**config.mk**
```make
export PLATFORM = ihp-sg13g2
export DESIGN_NAME = sync_fifo
export DESIGN_NICKNAME = d
export VERILOG_FILES = /design/src/rtl/fifo_pkg.sv /design/src/rtl/fifo_ctrl.sv /design/src/rtl/sync_fifo.sv
export SDC_FILE = /design/constraint.sdc
export NUM_CORES = 1
export LEC_CHECK = 0
export ABC_CLOCK_PERIOD_IN_PS = 1400
export BUFFER_PORTS_ARGS = -buffer_cell sg13g2_buf_2
export CAP_MARGIN = 20
export CORE_MARGIN = 22
export CORE_UTILIZATION = 61
export CTS_CLUSTER_SIZE = 5
export DETAILED_ROUTE_END_ITERATION = 6
export HOLD_SLACK_MARGIN = 0.1
export PLACE_DENSITY = 0.82
export SLEW_MARGIN = 20
export SYNTH_ARGS = -nofsm -noshare
export SYNTH_HDL_FRONTEND = slang
export SYNTH_SLANG_ARGS = --single-unit
```
**constraint.sdc**
```tcl
create_clock -name clk -period 1.4 [get_ports clk]
set_input_delay 0.14 -clock clk [delete_from_list [all_inputs] [get_ports clk]]
set_output_delay 0.14 -clock clk [all_outputs]
set_load 0.05 [all_outputs]
```
**src/rtl/fifo_pkg.sv**
```systemverilog
// Shared defaults for the synchronous FIFO: entry width, pointer width,
// derived depth, and an encoding of the per-edge push/pop request pair.
package fifo_pkg;

    localparam int FIFO_DATA_WIDTH = 8;
    localparam int FIFO_ADDR_WIDTH = 4;
    localparam int FIFO_DEPTH      = 1 << FIFO_ADDR_WIDTH;

    // {wr, rd} as seen on a clock edge
    typedef enum logic [1:0] {
        OP_IDLE = 2'b00,
        OP_POP  = 2'b01,
        OP_PUSH = 2'b10,
        OP_BOTH = 2'b11
    } fifo_op_e;

endpackage

```
**src/rtl/fifo_ctrl.sv**
```systemverilog
// Pointer and flag control for the synchronous FIFO. Owns the read/write
// pointers and the registered full/empty flags; the storage lives in the top.
module fifo_ctrl
    import fifo_pkg::*;
#(
    parameter int ADDR_WIDTH = FIFO_ADDR_WIDTH
) (
    input  logic                  clk,
    input  logic                  rst,
    input  logic                  wr,
    input  logic                  rd,
    output logic                  wr_en,
    output logic [ADDR_WIDTH-1:0] wr_addr,
    output logic [ADDR_WIDTH-1:0] rd_addr,
    output logic                  full,
    output logic                  empty
);

    logic [ADDR_WIDTH-1:0] wr_ptr_reg;
    logic [ADDR_WIDTH-1:0] rd_ptr_reg;
    logic                  full_reg;
    logic                  empty_reg;
    logic [ADDR_WIDTH-1:0] wr_ptr_next;
    logic [ADDR_WIDTH-1:0] rd_ptr_next;
    fifo_op_e              op;

    // Pointers wrap naturally because they are exactly ADDR_WIDTH bits wide.
    assign wr_ptr_next = wr_ptr_reg + ADDR_WIDTH'(1);
    assign rd_ptr_next = rd_ptr_reg + ADDR_WIDTH'(1);
    assign op          = fifo_op_e'({wr, rd});

    // A write into storage happens exactly when a push is accepted; when full
    // a simultaneous push/pop degrades to a pop, so the new data is not stored.
    assign wr_en   = wr & ~full_reg;
    assign wr_addr = wr_ptr_reg;
    assign rd_addr = rd_ptr_reg;
    assign full    = full_reg;
    assign empty   = empty_reg;

    // Advance pointers and update flags on the edge that accepts push/pop.
    always_ff @(posedge clk) begin
        if (!rst) begin
            wr_ptr_reg <= '0;
            rd_ptr_reg <= '0;
            full_reg   <= 1'b0;
            empty_reg  <= 1'b1;
        end else begin
            case (op)
                OP_PUSH: begin
                    if (!full_reg) begin
                        wr_ptr_reg <= wr_ptr_next;
                        empty_reg  <= 1'b0;
                        full_reg   <= (wr_ptr_next == rd_ptr_reg);
                    end
                end
                OP_POP: begin
                    if (!empty_reg) begin
                        rd_ptr_reg <= rd_ptr_next;
                        full_reg   <= 1'b0;
                        empty_reg  <= (rd_ptr_next == wr_ptr_reg);
                    end
                end
                OP_BOTH: begin
                    if (empty_reg) begin
                        // Nothing to pop yet: behaves as a push.
                        wr_ptr_reg <= wr_ptr_next;
                        empty_reg  <= 1'b0;
                    end else if (full_reg) begin
                        // No room for the push: behaves as a pop.
                        rd_ptr_reg <= rd_ptr_next;
                        full_reg   <= 1'b0;
                    end else begin
                        // Occupancy unchanged, so the flags hold.
                        wr_ptr_reg <= wr_ptr_next;
                        rd_ptr_reg <= rd_ptr_next;
                    end
                end
                default: begin
                end
            endcase
        end
    end

endmodule

```
**src/rtl/sync_fifo.sv**
```systemverilog
// Single-clock first-word-fall-through FIFO. The head entry is always
// presented combinationally on r_Data; it is meaningful only while empty = 0.
module sync_fifo
    import fifo_pkg::*;
#(
    parameter int DATA_WIDTH = FIFO_DATA_WIDTH,
    parameter int ADDR_WIDTH = FIFO_ADDR_WIDTH
) (
    input  logic                  clk,
    input  logic                  rst,
    input  logic                  wr,
    input  logic                  rd,
    input  logic [DATA_WIDTH-1:0] w_Data,
    output logic                  full,
    output logic                  empty,
    output logic [DATA_WIDTH-1:0] r_Data
);

    localparam int DEPTH = 1 << ADDR_WIDTH;

    logic                  wr_en;
    logic [ADDR_WIDTH-1:0] wr_addr;
    logic [ADDR_WIDTH-1:0] rd_addr;

    // Storage is deliberately not reset; stale entries are unreachable
    // while empty is set.
    logic [DATA_WIDTH-1:0] mem [DEPTH];

    fifo_ctrl #(
        .ADDR_WIDTH (ADDR_WIDTH)
    ) u_ctrl (
        .clk     (clk),
        .rst     (rst),
        .wr      (wr),
        .rd      (rd),
        .wr_en   (wr_en),
        .wr_addr (wr_addr),
        .rd_addr (rd_addr),
        .full    (full),
        .empty   (empty)
    );

    // Store the incoming byte at the tail when a push is accepted.
    always_ff @(posedge clk) begin
        if (wr_en) begin
            mem[wr_addr] <= w_Data;
        end
    end

    // Fall-through read: the head slot is visible without a pop strobe.
    assign r_Data = mem[rd_addr];

endmodule

```
==> results.py, run 1 <==
metrics = {
    "pwr": {
        "p_leak_nw": 412,
        "intPower_mw": 10.0,
        "power.share.switching_pct": 17.9,
        "ir_drop_mv": 11.1,
        "power_frac_seq_pct": 50.8,
        "powerDensity_mw_per_mm2": 791,
        "total_power_mw": 12.2,
        "clkPwrFrac_pct": 40.7,
        "combPwrFrac_pct": 8.5,
        "switchingPower_mw": 2.18,
    },
    "floorplanning": {
        "initial_core_util_pct": 61.8,
        "rows": 37,
        "taps": 0,
        "fp.dieArea_sq_mm": 0.0344,
        "die_w_microns": 185,
        "pin_count": 22,
        "core_area_sq_mm": 0.0197,
        "dieHeight_microns": 185,
    },
    "setup_path": {
        "cp-end-kind": "output port",
        "worst_path_most_repeated_cell": "buf_8",
        "cpMaxStageDelayCell": "dfrbpq_2",
        "crit_required_ps": 1260,
        "crit_type": "register to output port",
        "r2r-start": "u_ctrl.wr_addr[3]",
        "reg2reg_depth": 5,
        "max_stage_delay_ps": 250,
        "path_max_fanout": 4,
        "r2r_slack_ps": 150,
        "start_kind": "register",
        "r2r_end": "mem[9][6]",
        "arrival_ps": 1370,
        "worstPathCellList": "buf_8 > buf_2 > mux4_1 > a22oi_1 > nand2_2 > buf_8",
    },
    "layout": {
        "drive_gt1_share_pct": 15.4,
        "post-route-util_pct": 78.1,
        "nNetsFinal": 715,
        "regMostFlops": "mem",
        "fill_cells": 653,
        "diodes": 0,
        "largest_reg_flops": 128,
        "area_growth_pct": 26.5,
        "fin_area_sq_mm": 0.0154,
        "final_cells": 715,
    },
    "sta": {
        "setup_ws_ps": -113,
        "final_hold_viol_count": 0,
        "setup_tns_ps": -638,
        "slew_headroom_pct": 86.7,
        "setup_viol_count_final": 8,
        "period_needed_ps": 1510,
        "clock_skew_ps": 13.6,
        "period_share_pct": 108,
        "drv_slew": 0,
        "worst_pin_slew_ps": 334,
        "clock.fmax_ghz": 0.661,
        "whs_ps": 149,
        "drv_fanout": 1,
        "rsz0062_at_grt": "true",
    },
    "clock_tree": {
        "ctsRootBufferMaster": "buf_8",
        "clock_latency_ps": 370,
        "path_clk_slew_ps": 30,
        "clockBufferDepth": 3,
        "cts_tree": "done",
        "cts.sinks": 142,
        "cts_buffers": 49,
        "cts_max_level": 5,
    },
    "yosys": {
        "synth_seq_cells": 142,
        "netlist_area_sq_mm": 0.0122,
        "yosys-top-cells-count": "dfrbpq_1 (142), mux2_1 (129), mux4_1 (32)",
        "synth_top_area_cell": "dfrbpq_1",
        "synth_flop_cell": "dfrbpq_1",
        "synth_top_area_share_pct": 57.1,
        "synth.area.top_cells": "dfrbpq_1 (57%), mux2_1 (19%), mux4_1 (10%)",
        "synth_cells": 471,
        "avgSynthCellArea_sq_um": 25.9,
        "yosys_warnings": 1,
        "yosysMostFrequentCell": "dfrbpq_1",
        "ys_seq_area_share_pct": 57.1,
        "synthDistinctLibCells": 30,
    },
    "detailed_routing": {
        "drtIter0Drc": 268,
        "drt-vias-per-instance": 6.23,
        "wire_per_inst_microns": 32.8,
        "postRouteAntennaNets": 0,
        "drt_first_pass_iters": 4,
        "vias": 4456,
        "top_layer_used": "Metal4",
        "wl_metal4_microns": 1360,
        "wl_metal2_microns": 13100,
        "wirelength_microns": 23500,
        "drc": 0,
        "dr_wl_metal3_microns": 9050,
    },
    "run_status": {
        "outcome": "complete, but fails checks",
        "violations": "fanout limit, setup timing",
    },
    "place": {
        "pre_cts_ws_ps": 125,
        "port_buffers": 21,
        "hpwl_microns": 14300,
        "place_congestion": 0.482,
        "dp.cells": 635,
        "placed_cell_area_sq_mm": 0.0133,
    },
    "global_routing": {
        "grt_max_degree": 17,
        "grt_pass1_vias": 4679,
        "grt_use_total_pct": 9.40,
        "grt_pass1_wl_microns": 35300,
        "antenna_found_initial": 0,
        "grt-ovfl-total": 0,
    },
    "hold_path": {
        "min-delay-start": "w_Data[4]",
        "hp-class": "input pin to register",
        "worstHoldEndpoint": "mem[11][4]",
        "hold_path_depth": 3,
    },
    "job": {
        "maxCapViolCount": 0,
    },
}
[power groups by stage]
stage	clock, mW	combinational (mW)	sequential [mW]
final	4.96	1.04	6.20
after global routing	5.16	1.10	6.23
after CTS	4.92	0.982	6.19
after detailed placement	0	0.877	6.23
after global placement	0	0.856	6.21
after floorplan	0	0.714	6.17
[kinds of logic after synthesis]
family	after synthesis	synth area share [%]
compound gates	30	2.58
xor+xnor	11	1.31
buf+inv	56	4.82
flops	142	57.1
mux	161	29.2
other cells	1	0.0595
simple gates	70	4.97
[critical path: cells and delay by family, from the launching register on]
| family | cells | cell delay (ps) |
|---|---|---|
| and+or+nand+nor | 1 | 80 |
| buffers and inverters | 3 | 310 |
| AOI/OAI and AO/OA | 1 | 120 |
| muxes | 1 | 230 |
| DFF | 1 | 250 |
[routing by layer]
metal	global-route usage, %	vias up
Metal1	-	2172
Metal2	25.3	2147
Metal3	13.2	137
Metal4	0.690	0
Metal5	0	-
[timing repair]
action | 4_1_cts | 5_1_grt
hold buffers | 9 | 0
pin swaps | 4 | 6
endpoints found under the hold margin | 21 | 0
setup buffers | 4 | 4
gates resized for setup | 34 | 13
endpoints found under the setup margin | 8 | 8
[worst max path at each step]
stage / startpoint / to / slack [ps] / depth (start not counted)
floorplan: register / r_Data[3] / 230 / 5
global placement: register / r_Data[2] / 160 / 5
detailed placement: register / r_Data[0] / 130 / 5
CTS: register / r_Data[1] / -110 / 6
global route: register / r_Data[6] / -160 / 6
finish: register / r_Data[6] / -110 / 6
[placed cells by master (no fill, tap or decap), drive strengths merged, types with 4 or more instances in the layout]
master | synthesis | routed
nor3 | 4 | 4
nand2 | 22 | 22
mux4 | 32 | 32
nor2 | 17 | 17
dfrbpq | 142 | 142
a21oi | 5 | 5
mux2 | 129 | 129
buf | 52 | 132
tiehi | 1 | 142
a22oi | 16 | 16
xnor2 | 5 | 5
nor2b | 10 | 10
xor2 | 6 | 6
inv | 4 | 18
o21ai | 6 | 6
dlygate4sd3 | 0 | 9
[final cells by class]
class                           count  area [sq um]  area share [%]
Inverter                            4          21.8           0.141
Multi-Input combinational cell    272          4660            30.2
Tie cell                          142          1030            6.68
Timing Repair Buffer               92          1170            7.56
Sequential cell                   142          6960            45.1
Clock buffer                       49          1500            9.75
Clock inverter                     14          76.2           0.494
Note: power is estimated with default switching activity, not from simulation.
==> run 2, diff against run 1 <==
RECOVER_POWER = 100   (was not set)
==> run 2 against run 1 <==
  * The run still ends with fanout limit, setup timing unresolved
  * Hold slack lost 3.5 ps
  * Via count grew 0.45%
  * Global-route usage is the same
  * First-iteration DRC count grew 9.0%
  * Non-clock buffer count is the same
==> results.py, run 2 (synthesis gave the netlist of run 1 again) <==
metrics = {
    "layout": {
        "regMostFlops": "mem",
        "post-route-util_pct": 78.0,
        "drive_gt1_share_pct": 14.1,
        "final_common_cell": "tiehi",
        "nNetsFinal": 715,
        "diodes": 0,
        "largest_reg_flops": 128,
        "final_cell_mix": "tiehi (142), dfrbpq_1 (140), mux2_1 (129)",
        "area_growth_pct": 26.2,
    },
    "setup_path": {
        "arrival_ps": 1370,
        "cp-end-kind": "output port",
        "crit_required_ps": 1260,
        "start_kind": "register",
        "path_max_fanout": 4,
        "crit_type": "register to output port",
    },
    "global_routing": {
        "grt_use_total_pct": 9.40,
        "grt_pass1_vias": 4679,
        "grt_pass1_wl_microns": 35300,
        "grt-ovfl-total": 0,
        "grt_max_degree": 17,
        "antenna_found_initial": 0,
    },
    "clock_tree": {
        "clockBufferDepth": 3,
        "cts_max_level": 5,
        "cts.sinks": 142,
        "ctsRootBufferMaster": "buf_8",
        "path_clk_slew_ps": 30,
        "clock_latency_ps": 370,
        "cts_buffers": 49,
        "cts_tree": "done",
    },
    "pwr": {
        "total_power_mw": 12.2,
        "powerDensity_mw_per_mm2": 793,
        "ir_drop_mv": 11.1,
        "p_leak_nw": 413,
    },
    "detailed_routing": {
        "wirelength_microns": 23500,
        "drtIter0Drc": 292,
        "drc": 0,
        "wire_per_inst_microns": 32.9,
        "postRouteAntennaNets": 0,
        "drt-vias-per-instance": 6.26,
        "vias": 4476,
        "drt_first_pass_iters": 4,
    },
    "run_status": {
        "violations": "fanout limit, setup timing",
        "outcome": "complete, but fails checks",
    },
    "sta": {
        "whs_ps": 145,
        "setup_tns_ps": -641,
        "setup_viol_count_final": 8,
        "drv_slew": 0,
        "clock.fmax_ghz": 0.661,
        "clock_skew_ps": 14.1,
        "setup_ws_ps": -112,
        "worst_pin_slew_ps": 359,
        "final_hold_viol_count": 0,
        "period_share_pct": 108,
        "drv_fanout": 1,
        "rsz0062_at_grt": "true",
        "slew_headroom_pct": 85.7,
        "period_needed_ps": 1510,
    },
    "job": {
        "maxCapViolCount": 0,
    },
    "place": {
        "pre_cts_ws_ps": 125,
        "port_buffers": 21,
        "hpwl_microns": 14300,
        "place_congestion": 0.482,
    },
    "floorplanning": {
        "die_w_microns": 185,
        "core_area_sq_mm": 0.0197,
        "pin_count": 22,
        "rows": 37,
        "initial_core_util_pct": 61.8,
        "taps": 0,
        "fp.dieArea_sq_mm": 0.0344,
        "dieHeight_microns": 185,
    },
    "hold_path": {
        "hp-class": "input pin to register",
    },
}
==> run 2: cell types whose count changed in the layout (fill, tap and decap cells not counted) <==
cell	before	now
buf_2	28	22
nor4_2	1	0
nor3_2	1	0
nor2b_1	9	10
nor3_1	3	4
nor2b_2	1	0
nor4_1	0	1
buf_1	33	39
==> run 2: cell type report <==
class / count / area [sq um]
timing repair buffer: 92 / 1160
sequential: 142 / 6960
clock inverter: 14 / 76.2
inverter: 4 / 21.8
tie: 142 / 1030
clock buffer: 49 / 1500
fill: 657 / 4350
multi-input combinational: 272 / 4640
==> run 2: metrics by stage <==
step,area [sq um],std cells
3_5_place_dp,13300,635
3_3_place_gp,13300,635
6_report,15400,715
4_1_cts,15300,711
5_1_grt,15400,715
2_1_floorplan,13200,612
==> run 2: worst paths after layout <==
check | from | end | slack, ps | depth (start not counted)
worst max-delay path | register | r_Data[6] | -110 | 6
worst min-delay path | w_Data[4] | mem[11][4] | 150 | 3
worst max register to register | u_ctrl.wr_addr[3] | mem[10][4] | 50 | 5
worst min register to register | mem[1][1] | mem[1][1] | 320 | 1
==> run 2: power breakdown <==
group	total, mW	internal (mW)	switching [mW]
Clock	4.96	3.42	1.54
Sequential	6.20	6.04	0.163
Combinational	1.04	0.562	0.477
==> run 2: worst max-delay path, cell delays in order (launching register included) <==
cell and delay (ps):
dfrbpq_2 250, buf_8 110, buf_2 100, mux4_1 230, a22oi_1 120, nand2_2 80, buf_8 100
==> run 2: timing repair <==
item                                    4_1_cts  5_1_grt
setup buffers                                 4        4
pin swaps                                     4        6
hold endpoints to repair                     21        0
hold buffers                                  9        0
gates resized for setup                      34       13
endpoints found under the setup margin        8        8
==> run 2: metal layers <==
| layer | part of all wire, % | track usage (%) | routed length, microns |
|---|---|---|---|
| Metal5 | 0 | 0 | 0 |
| Metal2 | 55 | 25.3 | 13000 |
| Metal3 | 39 | 13.2 | 9080 |
| Metal4 | 5.8 | 0.690 | 1370 |
